===== config.mk =====
export PLATFORM = asap7
export DESIGN_NAME = afe_config_sequencer
export DESIGN_NICKNAME = d
export VERILOG_FILES = /design/src/rtl/afe_config_sequencer.sv
export SDC_FILE = /design/constraint.sdc
export NUM_CORES = 1
export LEC_CHECK = 0
export BUFFER_PORTS_ARGS = -buffer_cell BUFx4_ASAP7_75t_R
export CORE_ASPECT_RATIO = 0.8
export CORE_MARGIN = 1.2
export CORE_UTILIZATION = 27
export CORNER = WC
export DETAILED_ROUTE_END_ITERATION = 12
export GPL_TIMING_DRIVEN = 0
export HOLD_SLACK_MARGIN = 3.0
export PLACE_DENSITY = 0.42
export SETUP_SLACK_MARGIN = 30.0
export SLEW_MARGIN = 10
export SYNTH_ARGS = -nofsm -noshare
export SYNTH_HDL_FRONTEND = slang
export SYNTH_SLANG_ARGS = --single-unit

===== constraint.sdc =====
# times in ps, capacitances in fF
create_clock -name clk -period 775 [get_ports clk]
set_clock_uncertainty 15 [all_clocks]
set_input_delay 155 -clock clk [delete_from_list [all_inputs] [get_ports clk]]
set_output_delay 155 -clock clk [all_outputs]
set_load 5 [all_outputs]

===== src/rtl/afe_config_sequencer.sv =====
// afe_config_sequencer
//
// Brings a group of AFE chips out of reset and programs them from a command
// ROM over a shared serial bus. The sequence is: reset pulse, settle wait,
// then one serial frame per ROM word until a word marked "last" (or the top
// of the ROM) is reached, then a sync pulse. Words marked "verify" are
// read back and reshifted up to MAX_RETRY times before giving up.
//
// Ports
//   clk            : single clock, everything on the rising edge
//   reset          : synchronous active-high reset
//   start          : one-cycle pulse, restarts the sequence from IDLE/DONE/ERR
//   rom_address    : command ROM address (registered ROM, 1 clk latency)
//   rom_command    : {last, verify, dev, cmd}
//   device_reset   : active-high AFE reset pulse
//   pdn            : AFE power-down, tied low
//   cs_n           : active-low chip select per device
//   sclk, mosi     : serial clock / data out
//   miso           : serial data in
//   device_sync    : synchronisation pulse after a clean configuration
//   configure_done : sequence finished without error
//   error          : readback retries exhausted
//   busy           : sequence in progress
module afe_config_sequencer #(
    parameter int NUM_DEVICES  = 2,
    parameter int CMD_WIDTH    = 24,
    parameter int DATA_W       = 8,
    parameter int ROM_DEPTH    = 256,
    parameter int SCLK_HALF    = 4,
    parameter int RESET_CYCLES = 64,
    parameter int RESET_WAIT   = 256,
    parameter int SYNC_CYCLES  = 4,
    parameter int MAX_RETRY    = 3,
    localparam int DEV_W = (NUM_DEVICES > 1) ? $clog2(NUM_DEVICES) : 1,
    localparam int AW    = $clog2(ROM_DEPTH),
    localparam int ROM_W = CMD_WIDTH + DEV_W + 2
) (
    input  logic                   clk,
    input  logic                   reset,
    input  logic                   start,
    output logic [AW-1:0]          rom_address,
    input  logic [ROM_W-1:0]       rom_command,
    output logic                   device_reset,
    output logic                   pdn,
    output logic [NUM_DEVICES-1:0] cs_n,
    output logic                   sclk,
    output logic                   mosi,
    input  logic                   miso,
    output logic                   device_sync,
    output logic                   configure_done,
    output logic                   error,
    output logic                   busy
);

    // The settle wait is shortened by the two FETCH cycles so that the first
    // chip select falls exactly RESET_WAIT clks after device_reset drops.
    localparam int WAIT_LEN  = (RESET_WAIT > 2) ? RESET_WAIT - 2 : 1;
    localparam int GAP_LEN   = 2 * SCLK_HALF;
    localparam int MAX_A     = (RESET_CYCLES > WAIT_LEN) ? RESET_CYCLES : WAIT_LEN;
    localparam int MAX_B     = (GAP_LEN > SYNC_CYCLES) ? GAP_LEN : SYNC_CYCLES;
    localparam int MAX_CNT   = (MAX_A > MAX_B) ? MAX_A : MAX_B;
    localparam int CNT_W     = $clog2(MAX_CNT + 1);
    // A frame is 2*CMD_WIDTH+1 half periods: a leading low half, then one
    // high and one low half per bit.
    localparam int LAST_HALF = 2 * CMD_WIDTH;
    localparam int HALF_W    = $clog2(LAST_HALF + 2);
    localparam int RETRY_W   = $clog2(MAX_RETRY + 2);

    typedef enum logic [3:0] {
        IDLE, RST_PULSE, RST_WAIT, FETCH, SHIFT, GAP, SYNC, DONE, ERR
    } state_t;

    state_t               state;
    state_t               state_next;
    logic [CNT_W-1:0]     count;
    logic [HALF_W-1:0]    half;
    logic [RETRY_W-1:0]   retry;
    logic [CMD_WIDTH-1:0] cmd_reg;
    logic [CMD_WIDTH-1:0] tx_shift;
    logic [DEV_W-1:0]     dev_reg;
    logic                 verify_reg;
    logic                 last_reg;
    logic [DATA_W-1:0]    captured;
    logic                 boot_pending;

    logic tick_last;
    logic on_last_half;
    logic mismatch;
    logic retry_left;
    logic at_end;

    // Only the low DATA_W bits of the readback are ever compared, so the
    // capture register keeps just the most recent DATA_W miso samples.
    assign tick_last    = (count == CNT_W'(SCLK_HALF - 1));
    assign on_last_half = (half == HALF_W'(LAST_HALF));
    assign mismatch     = (captured != cmd_reg[DATA_W-1:0]);
    assign retry_left   = (retry < RETRY_W'(MAX_RETRY));
    assign at_end       = last_reg || (rom_address == AW'(ROM_DEPTH - 1));
    assign pdn          = 1'b0;

    always_ff @(posedge clk) begin
        if (reset) begin
            state <= IDLE;
        end else begin
            state <= state_next;
        end
    end

    always_comb begin
        state_next     = state;
        device_reset   = 1'b0;
        device_sync    = 1'b0;
        configure_done = 1'b0;
        error          = 1'b0;
        busy           = 1'b1;
        sclk           = 1'b0;
        mosi           = 1'b0;
        cs_n           = '1;
        case (state)
            IDLE: begin
                busy = 1'b0;
                if (start || boot_pending) state_next = RST_PULSE;
            end
            RST_PULSE: begin
                device_reset = 1'b1;
                if (count == CNT_W'(RESET_CYCLES - 1)) state_next = RST_WAIT;
            end
            RST_WAIT: begin
                if (count == CNT_W'(WAIT_LEN - 1)) state_next = FETCH;
            end
            FETCH: begin
                if (count == CNT_W'(1)) state_next = SHIFT;
            end
            SHIFT: begin
                sclk = half[0];
                mosi = tx_shift[CMD_WIDTH-1];
                // Out-of-range device numbers still clock a full frame but
                // select nobody.
                for (int i = 0; i < NUM_DEVICES; i++) begin
                    if (dev_reg == DEV_W'(i)) cs_n[i] = 1'b0;
                end
                if (tick_last && on_last_half) state_next = GAP;
            end
            GAP: begin
                if (count == CNT_W'(GAP_LEN - 1)) begin
                    if (verify_reg && mismatch) begin
                        state_next = retry_left ? SHIFT : ERR;
                    end else begin
                        state_next = at_end ? SYNC : FETCH;
                    end
                end
            end
            SYNC: begin
                device_sync = 1'b1;
                if (count == CNT_W'(SYNC_CYCLES - 1)) state_next = DONE;
            end
            DONE: begin
                busy           = 1'b0;
                configure_done = 1'b1;
                if (start) state_next = RST_PULSE;
            end
            ERR: begin
                busy  = 1'b0;
                error = 1'b1;
                if (start) state_next = RST_PULSE;
            end
            default: state_next = IDLE;
        endcase
    end

    // Datapath: phase counter, half-period counter, retry/address tracking,
    // command latch, transmit shifter and readback capture. The phase counter
    // restarts on every state change and, inside SHIFT, on every half period.
    always_ff @(posedge clk) begin
        if (reset) begin
            boot_pending <= 1'b1;
            count        <= '0;
            half         <= '0;
            retry        <= '0;
            rom_address  <= '0;
            cmd_reg      <= '0;
            tx_shift     <= '0;
            dev_reg      <= '0;
            verify_reg   <= 1'b0;
            last_reg     <= 1'b0;
            captured     <= '0;
        end else begin
            boot_pending <= 1'b0;

            if (state_next != state || state == IDLE || state == DONE ||
                state == ERR || (state == SHIFT && tick_last)) begin
                count <= '0;
            end else begin
                count <= count + 1'b1;
            end

            if (state != SHIFT) begin
                half <= '0;
            end else if (tick_last) begin
                half <= half + 1'b1;
            end

            if (state != RST_PULSE && state_next == RST_PULSE) begin
                rom_address <= '0;
                retry       <= '0;
            end else if (state == GAP && state_next == SHIFT) begin
                retry <= retry + 1'b1;
            end else if (state == GAP && state_next == FETCH) begin
                retry       <= '0;
                rom_address <= rom_address + 1'b1;
            end else if (state == GAP && state_next == SYNC) begin
                retry <= '0;
            end

            // mosi advances only at the end of a high half, i.e. on sclk falls.
            if (state == FETCH && state_next == SHIFT) begin
                {last_reg, verify_reg, dev_reg, cmd_reg} <= rom_command;
                tx_shift <= rom_command[CMD_WIDTH-1:0];
            end else if (state == GAP && state_next == SHIFT) begin
                tx_shift <= cmd_reg;
            end else if (state == SHIFT && tick_last && half[0]) begin
                tx_shift <= CMD_WIDTH'({tx_shift, 1'b0});
            end

            // miso is sampled on the clk edge where sclk goes high.
            if (state == SHIFT && tick_last && !half[0] && !on_last_half) begin
                captured <= DATA_W'({captured, miso});
            end
        end
    end

endmodule

===== asap7_excerpts/config.mk =====
# Some lines of asap7/config.mk
# A value set with ?= is a default, which the design's own settings replace.
export DONT_USE_CELLS          = *x1p*_ASAP7* *xp*_ASAP7*
export DONT_USE_CELLS          += SDF* ICG*
export MIN_ROUTING_LAYER       ?= M2
export MIN_CLK_ROUTING_LAYER   ?= M4
export MAX_ROUTING_LAYER       ?= M7

===== asap7_excerpts/tech.lef =====
# Some lines of asap7/lef/asap7_tech_1x_201209.lef
LAYER M2
  TYPE ROUTING ;
  DIRECTION HORIZONTAL ;
  WIDTH 0.018 ;
  PITCH 0.045 0.036 ;
END M2
LAYER M3
  TYPE ROUTING ;
  DIRECTION VERTICAL ;
  PITCH 0.036 ;
  WIDTH 0.018 ;
END M3
LAYER M4
  TYPE ROUTING ;
  DIRECTION HORIZONTAL ;
  PITCH 0.048 ;
  WIDTH 0.024 ;
END M4
LAYER M5
  TYPE ROUTING ;
  DIRECTION VERTICAL ;
  PITCH 0.048 ;
  WIDTH 0.024 ;
END M5
LAYER M6
  TYPE ROUTING ;
  DIRECTION HORIZONTAL ;
  PITCH 0.064 ;
  WIDTH 0.032 ;
END M6
LAYER M7
  TYPE ROUTING ;
  DIRECTION VERTICAL ;
  PITCH 0.064 ;
  WIDTH 0.032 ;
  TYPE ROUTING ;
  DIRECTION VERTICAL ;
END M7
# Some lines of asap7/lef/asap7sc7p5t_28_R_1x_220121a.lef
SITE asap7sc7p5t
  CLASS CORE ;
  SIZE 0.054 BY 0.270 ;
END asap7sc7p5t

===== asap7_excerpts/setRC.tcl =====
# Some lines of asap7/setRC.tcl
# kohm/um and fF/um, for estimates until the routed wires are extracted.
set_layer_rc -layer M2 -resistance 4.62311E-02 -capacitance 1.84542E-01
set_layer_rc -layer M3 -resistance 3.63251E-02 -capacitance 1.53955E-01
set_layer_rc -layer M4 -resistance 2.03083E-02 -capacitance 1.89434E-01
set_layer_rc -layer M5 -resistance 1.93005E-02 -capacitance 1.71593E-01
set_layer_rc -layer M6 -resistance 1.18619E-02 -capacitance 1.76146E-01
set_layer_rc -layer M7 -resistance 1.25311E-02 -capacitance 1.47030E-01
set_wire_rc -signal -resistance 3.23151E-02 -capacitance 1.73323E-01
set_wire_rc -clock -resistance 5.13971E-02 -capacitance 1.44549E-01

===== asap7_excerpts/cells.lib =====
/* Excerpt of the cell library that the flow read, with its values unchanged. It holds, for a
   selection of cell families, the type with the most total area after synthesis. It also covers
   part of the worst setup path after synthesis. Some of that path's arcs have their delay table,
   with only the index points near the path's slews and loads. Of an arc's conditions, only those
   that set its delay on the path are kept. All files have the units and conditions of the first.
   Everything else is left out. */
/* asap7/lib/NLDM/asap7sc7p5t_AO_RVT_SS_nldm_211120.lib.gz */
library (asap7sc7p5t_AO_RVT_SS_nldm_211120) {
  delay_model : table_lookup;
  capacitive_load_unit (1,ff);
  leakage_power_unit : "1pW";
  time_unit : "1ps";
  voltage_unit : "1V";
  nom_temperature : 100;
  nom_voltage : 0.63;
  operating_conditions (PVT_0P63V_100C) {
    process : 1;
    temperature : 100;
    voltage : 0.63;
  }
  lu_table_template (delay_template_7x7_x1) {
    variable_1 : input_net_transition;
    variable_2 : total_output_net_capacitance;
  }
  cell (AO21x1_ASAP7_75t_R) {
    area : 0.08748;
    leakage_power () {
      value : 1595.57;
    }
    pin (Y) {
      direction : output;
      function : "(A1 * A2) + (B)";
    }
    pin (A1) {
      direction : input;
      capacitance : 0.514506;
    }
    pin (A2) {
      direction : input;
      capacitance : 0.528252;
    }
    pin (B) {
      direction : input;
      capacitance : 0.529141;
    }
  }
  cell (AO221x1_ASAP7_75t_R) {
    area : 0.1458;
    pin (Y) {
      direction : output;
      function : "(A1 * A2) + (B1 * B2) + (C)";
      timing () {
        related_pin : "C";
        timing_sense : positive_unate;
        timing_type : combinational;
        when : "(A1 * !A2 * B1 * !B2)";
        cell_fall (delay_template_7x7_x1) {
          index_1 ("20, 40");
          index_2 ("0.72, 1.44, 2.88");
          values ( \
            "47.9478, 53.4969, 62.5718", \
            "52.3965, 57.9364, 67.005" \
          );
        }
      }
    }
    pin (A1) {
      direction : input;
      capacitance : 0.437155;
    }
    pin (A2) {
      direction : input;
      capacitance : 0.404668;
    }
    pin (B1) {
      direction : input;
      capacitance : 0.483656;
    }
    pin (B2) {
      direction : input;
      capacitance : 0.451061;
    }
    pin (C) {
      direction : input;
      capacitance : 0.447895;
    }
  }
}
/* asap7/lib/NLDM/asap7sc7p5t_INVBUF_RVT_SS_nldm_220122.lib.gz */
library (asap7sc7p5t_INVBUF_RVT_SS_nldm_211120) {
  lu_table_template (delay_template_7x7_x1) {
    variable_1 : input_net_transition;
    variable_2 : total_output_net_capacitance;
  }
  cell (BUFx6f_ASAP7_75t_R) {
    area : 0.1458;
    pin (Y) {
      direction : output;
      function : "A";
      timing () {
        related_pin : "A";
        timing_sense : positive_unate;
        timing_type : combinational;
        cell_fall (delay_template_7x7_x1) {
          index_1 ("10, 20, 40, 80");
          index_2 ("5.76, 11.52");
          values ( \
            "28.6431, 34.2268", \
            "32.1925, 37.8381", \
            "39.0962, 44.7122", \
            "49.4843, 55.4354" \
          );
        }
      }
    }
    pin (A) {
      direction : input;
      capacitance : 1.11924;
    }
  }
}
/* asap7/lib/NLDM/asap7sc7p5t_OA_RVT_SS_nldm_211120.lib.gz */
library (asap7sc7p5t_OA_RVT_SS_nldm_211120) {
  lu_table_template (delay_template_7x7_x1) {
    variable_1 : input_net_transition;
    variable_2 : total_output_net_capacitance;
  }
  cell (OA211x2_ASAP7_75t_R) {
    area : 0.11664;
    pin (Y) {
      direction : output;
      function : "(A1 * B * C) + (A2 * B * C)";
      timing () {
        related_pin : "C";
        timing_sense : positive_unate;
        timing_type : combinational;
        when : "(A1 * !A2 * B)";
        cell_rise (delay_template_7x7_x1) {
          index_1 ("20, 40, 80");
          index_2 ("1.44, 2.88");
          values ( \
            "42.9382, 49.4566", \
            "46.8606, 53.3155", \
            "53.5698, 60.1713" \
          );
        }
      }
    }
    pin (A1) {
      direction : input;
      capacitance : 0.452518;
    }
    pin (A2) {
      direction : input;
      capacitance : 0.481403;
    }
    pin (B) {
      direction : input;
      capacitance : 0.364942;
    }
    pin (C) {
      direction : input;
      capacitance : 0.375156;
    }
  }
  cell (OA21x2_ASAP7_75t_R) {
    area : 0.10206;
    leakage_power () {
      value : 2495.68;
    }
    pin (Y) {
      direction : output;
      function : "(A1 * B) + (A2 * B)";
    }
    pin (A1) {
      direction : input;
      capacitance : 0.513005;
    }
    pin (A2) {
      direction : input;
      capacitance : 0.542924;
    }
    pin (B) {
      direction : input;
      capacitance : 0.531608;
    }
  }
}
/* asap7/lib/NLDM/asap7sc7p5t_SEQ_RVT_SS_nldm_220123.lib */
library (asap7sc7p5t_SEQ_RVT_SS_nldm_220123) {
  cell (DFFHQNx1_ASAP7_75t_R) {
    area : 0.2916;
    leakage_power () {
      value : 3148.24;
    }
    pin (QN) {
      direction : output;
      function : "IQN";
    }
    pin (CLK) {
      direction : input;
      capacitance : 0.446638;
    }
    pin (D) {
      direction : input;
      capacitance : 0.524726;
    }
    ff (IQN,IQNN) {
      clocked_on : "CLK";
      next_state : "!D";
    }
  }
}
/* asap7/lib/NLDM/asap7sc7p5t_SIMPLE_RVT_SS_nldm_211120.lib.gz */
library (asap7sc7p5t_SIMPLE_RVT_SS_nldm_211120) {
  lu_table_template (delay_template_7x7_x1) {
    variable_1 : input_net_transition;
    variable_2 : total_output_net_capacitance;
  }
  cell (AND3x1_ASAP7_75t_R) {
    area : 0.08748;
    leakage_power () {
      value : 1507.8;
    }
    pin (Y) {
      direction : output;
      function : "(A * B * C)";
    }
    pin (A) {
      direction : input;
      capacitance : 0.548668;
    }
    pin (B) {
      direction : input;
      capacitance : 0.511133;
    }
    pin (C) {
      direction : input;
      capacitance : 0.510343;
    }
  }
  cell (AND4x2_ASAP7_75t_R) {
    area : 0.11664;
    pin (Y) {
      direction : output;
      function : "(A * B * C * D)";
      timing () {
        related_pin : "D";
        timing_sense : positive_unate;
        timing_type : combinational;
        cell_fall (delay_template_7x7_x1) {
          index_1 ("10, 20");
          index_2 ("1.44, 2.88");
          values ( \
            "28.9735, 33.5245", \
            "32.4683, 37.0086" \
          );
        }
      }
    }
    pin (A) {
      direction : input;
      capacitance : 0.551918;
    }
    pin (B) {
      direction : input;
      capacitance : 0.510145;
    }
    pin (C) {
      direction : input;
      capacitance : 0.506516;
    }
    pin (D) {
      direction : input;
      capacitance : 0.524189;
    }
  }
  cell (NOR2x1_ASAP7_75t_R) {
    area : 0.08748;
    leakage_power () {
      value : 1352.53;
    }
    pin (Y) {
      direction : output;
      function : "(!A * !B)";
      timing () {
        related_pin : "B";
        timing_sense : negative_unate;
        timing_type : combinational;
        cell_rise (delay_template_7x7_x1) {
          index_1 ("5, 10, 20");
          index_2 ("2.88, 5.76, 11.52");
          values ( \
            "26.1668, 44.5129, 81.1016", \
            "27.5688, 45.9378, 82.7083", \
            "30.6211, 48.9933, 85.4895" \
          );
        }
      }
    }
    pin (A) {
      direction : input;
      capacitance : 0.940205;
    }
    pin (B) {
      direction : input;
      capacitance : 0.955654;
    }
  }
}

# The excerpt's cells in the synthesized netlist
[synth_cell_usage]
columns = ["cell_type", "n", "total_area_um2"]
rows = [
  ["DFFHQNx1", 88, 25.661],
  ["OA21x2", 56, 5.715],
  ["AND3x1", 60, 5.249],
  ["NOR2x1", 40, 3.499],
  ["AO21x1", 34, 2.974],
  ["OA211x2", 13, 1.516],
  ["BUFx6f", 4, 0.583],
  ["AO221x1", 2, 0.292],
  ["AND4x2", 1, 0.117],
  ["other types (26)", 264, 23.940],
  ["total", 562, 69.547],
]

# Worst setup path after synthesis, arc by arc
# No wires, ideal clock.
[synth_path_start]
kind = "reg2reg"
launch_clk_at_ps = 0.0
[synth_path_arcs]
columns = ["cell_type", "pins", "edge_in_out", "input_transition_ps", "fanout", "load_cap_fF", "cell_delay_ps", "t_out_ps"]
rows = [
  ["DFFHQNx1", "CLK->QN", "rise->rise", 0.0, 1, 1.12, 71.3, 71.3],
  ["BUFx6f", "A->Y", "rise->rise", 34.2, 7, 4.80, 33.2, 104.6],
  ["AND4x1", "D->Y", "rise->rise", 18.2, 2, 1.38, 52.0, 156.6],
  ["AND5x2", "E->Y", "rise->rise", 33.2, 10, 6.89, 84.0, 240.6],
  ["OAI22x1", "A2->Y", "rise->fall", 63.1, 1, 0.55, 25.3, 265.8],
  ["OR3x1", "A->Y", "fall->fall", 26.2, 2, 1.26, 49.1, 314.9],
  ["AO221x1", "C->Y", "fall->fall", 24.4, 1, 1.12, 52.0, 366.9],
  ["BUFx6f", "A->Y", "fall->fall", 23.2, 7, 6.22, 33.7, 400.6],
  ["AND4x2", "D->Y", "fall->fall", 17.9, 2, 1.77, 32.8, 433.4],
  ["NOR2x1", "B->Y", "fall->rise", 15.7, 9, 4.32, 38.5, 471.9],
  ["OA211x2", "C->Y", "rise->rise", 68.7, 1, 0.51, 47.4, 519.4],
  ["BUFx2", "A->Y", "rise->rise", 16.9, 1, 0.52, 25.4, 544.8],
]
[synth_capture]
arrival_ps = 544.8
required_ps = 732.4
path_slack_ps = 187.6

==> reports/results.ini <==
[status]
status = finished clean

[clock_network]
clk_latency_ps = 98
cts_tree = done
cts_inserted_buffers = 9
holdBufCountCts = 0
cts_resized = 0
clk_path_buf_depth = 2
cts_root_buffer = BUFx4
cts_htree_levels = 3
cts.clk_slew.worst_paths_ps = 45
cts_setup_buffers = 0
cts_sinks = 88

[setup_path]
crit_path_start_kind = flop
path_class = reg2reg
path_max_fanout = 10
required_ps = 837
end_kind = flop
cp_data_arrival_time_ps = 711
reg2reg_slack_ps = 125

[timing]
worst_pin_slew_ps = 102
maxSlewHeadroom = 0.681
timing.final.crit_share = 0.838
hold_ws_ps = 55.9
rsz0062_at_grt = false
fin_tns_setup_ps = 0
finalHoldViolCount = 0
period_minus_slack_ps = 650
fmax_mhz = 1540
setup_viol = 0
slew_violations = 0

[global_routing]
grt-ovfl-total = 0
grt_first_pass_wirelength_mm = 2.45
grt_max_degree = 15
grt_pass1_vias = 4583
grt_usage = 0.0573

[pwr]
p_total_uw = 194
powerDensity_mw_per_mm2 = 2450
peakVddDrop_v = 0.000902
power.leakage_uw = 1.20

[detailed_routing]
m2Wirelength_um = 812
postRouteWirelength_mm = 1.60
drc = 0
routed_via_density = 6.56
ant_nets = 0
firstDrtPassIters = 3
routedWlPerCell_um = 2.19
wl_m3_um = 665
via_count = 4781
drt_iter0_drc = 85
wl_m4_um = 78

[layout]
mostFrequentLayoutCells = 88 x DFFHQNx1, 60 x AND3x1, 56 x OA21x2, 56 x BUFx4, 49 x INVx1
fillCellCount = 1192
nets = 651
syn_to_final_growth_pct = 14.2
antenna_cells = 0
drive_above_1_share = 0.400
final_common_cell = DFFHQNx1

[yosys]
ys.flop_type = DFFHQNx1
syn_inst = 562
yosys_register_bits = 88
synthArstFlopShare = 0
yosys.cell_types.count = 35
ys_warn_count = 1
synth-seq-area-share = 0.369
syn_avg_cell_area_um2 = 0.124
syn_nets = 593
syn_area_um2 = 69.5

[hold_path]
hold_path.class = in2reg

[floorplan]
start_util = 0.277
die-area_um2 = 341
io_pins = 49
core_area_um2 = 251
die_w_um = 20.3
die_y_um = 16.8
num_rows = 52

[placed_design]
hpwl_mm = 1.18
place_congestion = 0.542
port_buffers = 47

[job]
maxCapViolCount = 0

## cell usage after synthesis, types with 13 or more instances
library cell / n / share of area
AND2x2: 19 / 0.024
AND3x1: 60 / 0.075
AO21x1: 34 / 0.043
AOI21x1: 24 / 0.040
BUFx2: 39 / 0.041
DFFHQNx1: 88 / 0.37
INVx1: 49 / 0.031
NAND2x1: 31 / 0.039
NOR2x1: 40 / 0.050
OA211x2: 13 / 0.022
OA21x2: 56 / 0.082
OR2x2: 29 / 0.036
## final cells by class
| class | count | area (um^2) | share of cell area |
|---|---|---|---|
| sequential | 88 | 25.7 | 0.323 |
| timing repair buffer | 47 | 4.80 | 0.0604 |
| inverter | 49 | 2.14 | 0.0270 |
| clock inverter | 3 | 0.219 | 0.00275 |
| buffer | 49 | 3.95 | 0.0497 |
| tie | 1 | 0.0437 | 0.000551 |
| clock buffer | 13 | 1.84 | 0.0231 |
| multi-input combinational | 375 | 37.7 | 0.475 |
| tap | 104 | 3.03 | 0.0382 |
## routing by layer
layer / global-route usage / share of wire
M2: 0.151 / 0.51
M4: 0.0207 / 0.049
M6: 0 / 0
M7: 0 / 0
M5: 0.0122 / 0.023
M3: 0.0978 / 0.42
## kinds of logic after synthesis
kind of cell	Yosys count	share of synthesized area
xor gates and xnor gates	15	0.0346
DFF	88	0.369
AOI/OAI and AO/OA	143	0.222
other	1	0.000629
buffers and inverters	98	0.0876
and+or+nand+nor	217	0.286
## stage by stage
| stage | setup WS [ps] | utilization | std cells | area, um^2 |
|---|---|---|---|---|
| floorplan | 188 | - | 562 | 69.5 |
| global placement | 137 | 0.308 | 713 | 77.4 |
| detailed placement | 133 | 0.308 | 713 | 77.4 |
| CTS | 126 | 0.317 | 729 | 79.4 |
| global route | 108 | 0.317 | 729 | 79.4 |
| finish | 125 | 0.317 | 729 | 79.4 |
## critical path, stage by stage (launching register included)
cell and delay [ps]:
DFFHQNx1 113, AND4x1 67, AND5x2 95, OAI22x1 31, OR3x1 54, AO221x1 54
BUFx6f 35, NOR3x2 37, BUFx3 55, AO21x1 36, OA21x2 31
## path summary, 6_finish.rpt
path,cells past startpoint,start,end
worst max-delay path,10,count[3]$_SDFF_PP0_,tx_shift[10]$_SDFFE_PP0P_
worst min register to register,1,rom_address[7]$_SDFFE_PP0P_,rom_address[7]$_SDFFE_PP0P_
worst min-delay path,1,reset,boot_pending$_DFF_P_
worst max register to register,10,count[3]$_SDFF_PP0_,tx_shift[10]$_SDFFE_PP0P_
## power breakdown
part | internal (uW) | total [uW] | leakage [uW] | switching [uW]
registers | 105 | 106 | 0.221 | 0.0783
clock network | 37.2 | 74.9 | 0.0374 | 37.7
logic | 5.95 | 13.8 | 0.943 | 6.91
No activity file was read; power rests on OpenSTA's default activity.
